File: config.mk
export PLATFORM = asap7
export DESIGN_NAME = clock_period_monitor
export DESIGN_NICKNAME = d
export VERILOG_FILES = /design/src/rtl/clock_period_monitor.sv
export SDC_FILE = /design/constraint.sdc
export NUM_CORES = 1
export LEC_CHECK = 0
export BUFFER_PORTS_ARGS = -buffer_cell BUFx4_ASAP7_75t_R
export CAP_MARGIN = 10
export CORE_ASPECT_RATIO = 0.75
export CORE_MARGIN = 2
export CORE_UTILIZATION = 35
export CORNER = BC
export DETAILED_ROUTE_END_ITERATION = 16
export PLACE_DENSITY = 0.56
export SLEW_MARGIN = 25
export SYNTH_ARGS = -nofsm -noshare
export SYNTH_HDL_FRONTEND = slang
export SYNTH_SLANG_ARGS = --single-unit
File: constraint.sdc
# times in ps, capacitances in fF
create_clock -name sourceClock -period 380 [get_ports sourceClock]
set_clock_uncertainty 15 [all_clocks]
set_input_delay 38 -clock sourceClock [delete_from_list [all_inputs] [get_ports sourceClock]]
set_output_delay 38 -clock sourceClock [all_outputs]
set_load 3 [all_outputs]
File: src/rtl/clock_period_monitor.sv
// Measures period and high time of an asynchronous slow clock in sourceClock cycles, with lock and loss detection.
// Define CLKMON_RANGE_CHECK_EN to compile in the MIN_PERIOD/MAX_PERIOD range check driving outOfRange.
module clock_period_monitor #(
  parameter int TIMEOUT     = 2048,
  parameter int LOCK_COUNT  = 4,
  parameter int SYNC_STAGES = 2,
`ifdef CLKMON_RANGE_CHECK_EN
  parameter int MIN_PERIOD  = 90,
  parameter int MAX_PERIOD  = 110,
`endif
  localparam int W = $clog2(TIMEOUT + 1)
) (
  input  logic         sourceClock,
  input  logic         reset,
  input  logic         clkIn,
  input  logic         measureEnable,
  output logic [W-1:0] period,
  output logic [W-1:0] highTime,
  output logic         valid,
  output logic         locked,
  output logic         lost,
  output logic         outOfRange
);

  typedef enum logic [1:0] {IDLE, ARM, MEASURE, LOST} state_t;

  localparam logic [W-1:0] TIMEOUT_W = W'(TIMEOUT);
  localparam logic [3:0]   LOCK_W    = 4'(LOCK_COUNT);
`ifdef CLKMON_RANGE_CHECK_EN
  localparam logic         LOST_OOR  = 1'b1;
`else
  localparam logic         LOST_OOR  = 1'b0;
`endif

  logic [SYNC_STAGES-1:0] sync_reg;
  logic                   delayed_reg;
  logic                   synced;
  logic                   rise_event;
  logic                   fall_event;

  state_t                 state_reg;
  logic [W-1:0]           counter_reg;
  logic [W-1:0]           period_reg;
  logic [W-1:0]           high_time_reg;
  logic [W-1:0]           high_latched_reg;
  logic                   fall_seen_reg;
  logic                   valid_reg;
  logic                   locked_reg;
  logic                   lost_reg;
  logic                   out_of_range_reg;
  logic [3:0]             match_reg;

  logic [W-1:0]           counter_next;
  logic [W-1:0]           period_next;
  logic [3:0]             match_next;
  logic                   range_bad;
  logic                   lock_next;

  always_ff @(posedge sourceClock) begin
    if (reset) begin
      sync_reg    <= '0;
      delayed_reg <= 1'b0;
    end else begin
      sync_reg    <= {sync_reg[SYNC_STAGES-2:0], clkIn};
      delayed_reg <= sync_reg[SYNC_STAGES-1];
    end
  end

  assign synced     = sync_reg[SYNC_STAGES-1];
  assign rise_event = synced & ~delayed_reg;
  assign fall_event = ~synced & delayed_reg;

  always_comb begin
    counter_next = (counter_reg == TIMEOUT_W) ? counter_reg : counter_reg + 1'b1;
    period_next  = counter_reg + 1'b1;
    if (period_next != period_reg)
      match_next = 4'd1;
    else if (match_reg == LOCK_W)
      match_next = match_reg;
    else
      match_next = match_reg + 4'd1;
`ifdef CLKMON_RANGE_CHECK_EN
    range_bad = (int'(period_next) < MIN_PERIOD) || (int'(period_next) > MAX_PERIOD);
`else
    range_bad = 1'b0;
`endif
    lock_next = (match_next == LOCK_W) && !range_bad;
  end

  always_ff @(posedge sourceClock) begin
    if (reset) begin
      state_reg        <= IDLE;
      counter_reg      <= '0;
      period_reg       <= '0;
      high_time_reg    <= '0;
      high_latched_reg <= '0;
      fall_seen_reg    <= 1'b0;
      valid_reg        <= 1'b0;
      locked_reg       <= 1'b0;
      lost_reg         <= 1'b0;
      out_of_range_reg <= 1'b0;
      match_reg        <= '0;
    end else begin
      valid_reg <= 1'b0;
      // Disable takes priority over any edge seen in the same cycle.
      if (!measureEnable) begin
        state_reg        <= IDLE;
        counter_reg      <= '0;
        fall_seen_reg    <= 1'b0;
        locked_reg       <= 1'b0;
        lost_reg         <= 1'b0;
        out_of_range_reg <= 1'b0;
        match_reg        <= '0;
      end else begin
        case (state_reg)
          IDLE: begin
            counter_reg <= '0;
            state_reg   <= ARM;
          end
          ARM: begin
            if (rise_event) begin
              counter_reg   <= '0;
              fall_seen_reg <= 1'b0;
              state_reg     <= MEASURE;
            end else begin
              counter_reg <= counter_next;
              if (counter_next == TIMEOUT_W) begin
                state_reg        <= LOST;
                lost_reg         <= 1'b1;
                locked_reg       <= 1'b0;
                match_reg        <= '0;
                out_of_range_reg <= LOST_OOR;
              end
            end
          end
          MEASURE: begin
            if (rise_event) begin
              counter_reg      <= '0;
              period_reg       <= period_next;
              high_time_reg    <= fall_seen_reg ? high_latched_reg : '0;
              fall_seen_reg    <= 1'b0;
              valid_reg        <= 1'b1;
              match_reg        <= match_next;
              locked_reg       <= lock_next;
              out_of_range_reg <= range_bad;
            end else begin
              if (fall_event) begin
                high_latched_reg <= counter_reg + 1'b1;
                fall_seen_reg    <= 1'b1;
              end
              counter_reg <= counter_next;
              if (counter_next == TIMEOUT_W) begin
                state_reg        <= LOST;
                lost_reg         <= 1'b1;
                locked_reg       <= 1'b0;
                match_reg        <= '0;
                out_of_range_reg <= LOST_OOR;
              end
            end
          end
          LOST: begin
            if (rise_event) begin
              counter_reg   <= '0;
              fall_seen_reg <= 1'b0;
              lost_reg      <= 1'b0;
              state_reg     <= MEASURE;
            end else begin
              counter_reg <= counter_next;
            end
          end
          default: state_reg <= IDLE;
        endcase
      end
    end
  end

  assign period     = period_reg;
  assign highTime   = high_time_reg;
  assign valid      = valid_reg;
  assign locked     = locked_reg;
  assign lost       = lost_reg;
  assign outOfRange = out_of_range_reg;

endmodule

==> impl_metrics.env, run 1 <==
export IMPL_status="complete, no violations"
export IMPL_ys_ff_latch=62
export IMPL_drv_slew=0
export IMPL_hp_class="in -> reg"
export IMPL_vias_per_cell=6.68
export IMPL_tns_ps=0
export IMPL_dpl_hpwl_microns=629
export IMPL_syn_avg_cell_area_sq_um=0.133
export IMPL_wire_per_inst_microns=2.04
export IMPL_tightest_slew_ps=154
export IMPL_synth_cell_type_count=33
export IMPL_cts_buffer_depth=2
export IMPL_root_buffer="BUFx4"
export IMPL_cts_setup_buffers=0
export IMPL_finalHoldViolations=0
export IMPL_antenna_cells=0
export IMPL_grt_pass1_wl_microns=1370
export IMPL_wl_m2_microns=392
export IMPL_drt_wl_total_microns=868
export IMPL_gr_usage_m3_pct=8.38
export IMPL_seqPwrFrac_pct=52.2
export IMPL_cts_resized=0
export IMPL_synth_comb_area_leader="simple AND/OR/NAND/NOR gates"
export IMPL_cts_htree_levels=3
export IMPL_p_sw_share_pct=22.8
export IMPL_synthAdderAreaFrac_pct=0
export IMPL_ir_worst_vdd_uv=2500
export IMPL_cts_made_buffers=9
export IMPL_power_frac_clock_pct=45.2
export IMPL_start_util_pct=35.8
export IMPL_die_area_sq_um=229
export IMPL_max_freq_mhz=3130
export IMPL_synthXorXnorAreaFrac_pct=7.51
export IMPL_relSlewSlack_pct=51.7
export IMPL_synth_compound_area_share_pct=21.2
export IMPL_syn_inst=325
export IMPL_comb_power_share_pct=2.6
export IMPL_powerDensity_nw_per_um2=9670
export IMPL_firstDrtPassIters=3
export IMPL_syn_area_sq_um=43.1
export IMPL_crit_arrival_ps=348
export IMPL_track_usage_pct=4.80
export IMPL_yosys_area_top_type_share_pct=41.9
export IMPL_grt_use_m2_pct=11.4
export IMPL_yosys_top_cells_count="DFFHQNx1, INVx1, AND2x2"
export IMPL_grt_pass1_vias=2539
export IMPL_period_needed_ps=319
export IMPL_area_growth_syn_to_layout_pct=13.5
export IMPL_syn_num_nets=329
export IMPL_die_x_microns=16.8
export IMPL_insertion_delay_ps=47
export IMPL_synth_most_common_cell="DFFHQNx1"
export IMPL_yosys_warnings=1
export IMPL_route_m3_wl_microns=380
export IMPL_drc=0
export IMPL_crit_required_ps=409
export IMPL_path_clk_slew_ps=17
export IMPL_overflow=0
export IMPL_whs_ps=5.08
export IMPL_switchingPower_mw=0.108
export IMPL_fin_nets=355
export IMPL_grt_busiest_layer="M2"
export IMPL_cts_tree="built"
export IMPL_finalSetupViolations=0
export IMPL_start_kind="flip-flop"
export IMPL_routabilityCongestion=0.537
export IMPL_row_count=35
export IMPL_crit_fanout=12
export IMPL_p_int_mw=0.365
export IMPL_yosysTopAreaCell="DFFHQNx1"
export IMPL_seq_area_frac_synth_pct=41.9
export IMPL_dr_wl_m4_microns=80
export IMPL_critical_path_class="reg -> reg"
export IMPL_end_kind="flip-flop"
export IMPL_io_buffers=31
export IMPL_vias=2837
export IMPL_synth_flop_cell="DFFHQNx1"
export IMPL_p_leak_nw=32.9
export IMPL_drive_gt1_share_pct=36.3
export IMPL_cap_violations=0
export IMPL_grt_max_degree=28
export IMPL_drtAntennaViolNets=0
export IMPL_synthSimpleGateAreaFrac_pct=21.2
export IMPL_die_h_microns=13.6
export IMPL_cts_sinks=62
export IMPL_coreArea_sq_um=120
export IMPL_timing_final_crit_share_pct=84.0
export IMPL_m4_usage_pct=2.82
export IMPL_postCtsHoldBufs=3
export IMPL_rsz0062_at_grt="no"
export IMPL_async_flop_share_pct=0
export IMPL_io_pin_count=32
export IMPL_netlist_top_cells_area="DFFHQNx1, OA211x2, AND2x2, AO21x1, INVx1"
export IMPL_drtIter0Drc=98
==> per-layer routing <==
| layer | vias to the layer above | share of wire (%) |
|---|---|---|
| M7 | - | 0 |
| M5 | 0 | 1.6 |
| M4 | 25 | 9.2 |
| M3 | 133 | 44 |
| M2 | 1538 | 45 |
| M1 | 1141 | - |
| M6 | 0 | 0 |
==> power by group through the flow <==
stage | logic [mW] | clock network, mW | registers (mW)
global route | 0.0131 | 0.226 | 0.247
global placement | 0.0117 | 0 | 0.256
finish | 0.0124 | 0.214 | 0.247
CTS | 0.0125 | 0.217 | 0.247
floorplan | 0.0104 | 0 | 0.256
detailed placement | 0.0118 | 0 | 0.256
==> per-stage QoR <==
| step | power, mW | utilization (%) | cells | cell area (sq um) | worst slack, ps |
|---|---|---|---|---|---|
| 4_1_cts | 0.476 | 40.6 | 425 | 48.9 | 64.3 |
| 5_1_grt | 0.486 | 40.6 | 425 | 48.9 | 53.7 |
| 3_5_place_dp | 0.268 | 38.8 | 407 | 46.8 | 63.3 |
| 3_3_place_gp | 0.268 | 38.8 | 407 | 46.8 | 67.5 |
| 6_report | 0.473 | 40.6 | 425 | 48.9 | 60.9 |
| 2_1_floorplan | 0.266 | - | 325 | 43.1 | 102 |
==> cells in the final DEF, fill, tap and decap left out, types with 11 or more instances in the layout <==
cell and count:
AO21x1 24, OR3x1 11, OAI22x1 12, INVx1 45
AND2x2 26, NAND2x1 21, BUFx4 40, DFFHQNx1 62
OA211x2 25, NOR2x1 13
==> worst paths after layout <==
kind / startpoint / to / slack (ps) / cells past startpoint
max: counter_reg[0]$_SDFF_PP0_ / match_reg[3]$_SDFFE_PP0P_ / 61 / 7
min: clkIn / sync_reg[0]$_SDFF_PP0_ / 5 / 3
max reg2reg: counter_reg[0]$_SDFF_PP0_ / match_reg[3]$_SDFFE_PP0P_ / 61 / 7
min reg2reg: sync_reg[0]$_SDFF_PP0_ / sync_reg[1]$_SDFF_PP0_ / 16 / 1
==> cell type report <==
| type | count | area [sq um] |
|---|---|---|
| tap | 70 | 2.04 |
| timing repair buffer | 34 | 3.38 |
| inverter | 45 | 1.97 |
| sequential | 62 | 18.1 |
| clock inverter | 4 | 0.321 |
| clock buffer | 11 | 1.59 |
| multi-input combinational | 199 | 21.5 |
| fill | 602 | 71.5 |
==> critical path: stages (launching register included) <==
cell      delay [ps]
DFFHQNx1          58
OR5x1             66
OR3x1             37
XNOR2x1           25
OR5x1             46
AO21x1            27
AND2x2            20
AO22x2            18
==> kinds of logic (layout without fill, tap and decap cells) <==
logic type      Yosys count  after routing
simple gates            100            100
compound gates           79             79
buf+inv                  64             94
flops                    62             62
xor+xnor                 20             20
Note: power is estimated with default switching activity, not from simulation.
==> run 2: changes to the inputs <==
==> constraint.sdc (replaced) <==
# times in ps, capacitances in fF
create_clock -name sourceClock -period 320 [get_ports sourceClock]
set_clock_uncertainty 15 [all_clocks]
set_input_delay 32 -clock sourceClock [delete_from_list [all_inputs] [get_ports sourceClock]]
set_output_delay 32 -clock sourceClock [all_outputs]
set_load 3 [all_outputs]
==> run 2 against run 1 <==
  * Combinational power increased by 27%
  * Wire length is 2.4% lower
  * First-iteration DRC count shrank 20%
  * Largest power group unchanged
==> impl_metrics.env, run 2 (synthesis gave the netlist of run 1 again) <==
export IMPL_n_fill_cell=603
export IMPL_cts_htree_levels=3
export IMPL_drv_slew=0
export IMPL_max_freq_mhz=3480
export IMPL_status="complete, no violations"
export IMPL_finalSetupViolations=0
export IMPL_die_h_microns=13.6
export IMPL_firstDrtPassIters=3
export IMPL_drive_gt1_share_pct=37.9
export IMPL_cts_resized=0
export IMPL_drc=0
export IMPL_critical_path_class="reg -> reg"
export IMPL_cts_made_buffers=9
export IMPL_path_clk_slew_ps=18
export IMPL_crit_fanout=7
export IMPL_register_area_sq_um=18.1
export IMPL_worstHoldPathCells=4
export IMPL_cts_tree="built"
export IMPL_vias=2855
export IMPL_layout_commonest_cell="DFFHQNx1"
export IMPL_drtAntennaViolNets=0
export IMPL_vias_per_cell=6.58
export IMPL_track_usage_pct=4.67
export IMPL_drtIter0Drc=78
export IMPL_io_buffers=31
export IMPL_crit_required_ps=344
export IMPL_die_x_microns=16.8
export IMPL_antenna_cells=0
export IMPL_die_area_sq_um=229
export IMPL_ir_worst_vdd_uv=2610
export IMPL_powerDensity_nw_per_um2=11300
export IMPL_tightest_slew_ps=102
export IMPL_cts_buffer_depth=2
export IMPL_p_leak_nw=33.9
export IMPL_start_util_pct=35.8
export IMPL_root_buffer="BUFx4"
export IMPL_start_kind="flip-flop"
export IMPL_relSlewSlack_pct=68.2
export IMPL_area_growth_syn_to_layout_pct=15.2
export IMPL_reg2reg_depth=8
export IMPL_drt_wl_total_microns=847
export IMPL_r2r_slack_ps=32
export IMPL_dpl_hpwl_microns=625
export IMPL_multi_input_area_sq_um=21.5
export IMPL_insertion_delay_ps=47
export IMPL_whs_ps=6.01
export IMPL_end_kind="flip-flop"
export IMPL_hp_class="in -> reg"
export IMPL_period_needed_ps=288
export IMPL_overflow=0
export IMPL_wire_per_inst_microns=1.95
export IMPL_cap_violations=0
export IMPL_grt_max_degree=28
export IMPL_io_pin_count=32
export IMPL_finalHoldViolations=0
export IMPL_grt_pass1_vias=2657
export IMPL_place_area_sq_um=47.4
export IMPL_cts_setup_buffers=0
export IMPL_crit_arrival_ps=312
export IMPL_coreArea_sq_um=120
export IMPL_row_count=35
export IMPL_grt_pass1_wl_microns=1340
export IMPL_final_cell_mix="DFFHQNx1, INVx1, BUFx4, AND2x2, OA211x2"
export IMPL_rsz0062_at_grt="no"
export IMPL_cts_sinks=62
export IMPL_fin_nets=363
export IMPL_postCtsHoldBufs=4
export IMPL_routabilityCongestion=0.550
export IMPL_p_total_mw=0.560
export IMPL_tns_ps=0
export IMPL_timing_final_crit_share_pct=89.9
export IMPL_final_cell_area_sq_um=49.6
-- run 2: cell types whose count changed in the layout (fill, tap and decap cells not counted), sizes merged --
cell  before  now
BUF       45   53
INV       49   50
-- run 2: through the flow --
| step | instances | setup WS, ps | utilization [%] |
|---|---|---|---|
| after floorplan | 325 | 41.8 | - |
| after global placement | 414 | 32.4 | 39.4 |
| after detailed placement | 414 | 31.0 | 39.4 |
| after CTS | 434 | 33.2 | 41.2 |
| after global routing | 434 | 23.8 | 41.2 |
| final | 434 | 32.3 | 41.2 |
-- run 2: per-layer routing --
layer,vias up,wire length [microns],GRT usage [%]
M3,101,349,7.81
M4,23,71,2.53
M7,-,0,0
M1,1157,-,-
M5,0,22,1.44
M2,1574,403,11.2
M6,0,0,0
-- run 2: report_power, final --
group	leakage, nW	switching, mW	internal [mW]
sequential	10.2	0.000993	0.292
clock	1.59	0.125	0.127
combinational	22.0	0.0102	0.00562
total	33.9	0.136	0.425
-- run 2: worst paths after layout --
path,from,to
max,counter_reg[3]$_SDFF_PP0_,match_reg[1]$_SDFFE_PP0P_
max reg2reg,counter_reg[3]$_SDFF_PP0_,match_reg[1]$_SDFFE_PP0P_
min reg2reg,sync_reg[0]$_SDFF_PP0_,sync_reg[1]$_SDFF_PP0_
min,reset,delayed_reg$_SDFF_PP0_
-- run 2: cell type report --
type / instances / share of cell area (%)
Multi-Input combinational cell: 199 / 43.4
Tap cell: 70 / 4.11
Sequential cell: 62 / 36.4
Inverter: 45 / 3.97
Clock inverter: 5 / 0.940
Clock buffer: 11 / 2.97
Timing Repair Buffer: 42 / 8.20
-- run 2: critical path, stage by stage, from the launching register on --
cell      delay (ps)
DFFHQNx1          46
OR5x1             55
BUFx3             26
OR3x1             26
NAND2x1           11
AND5x1            31
AND4x2            32
AND4x1            24
OR3x2             13
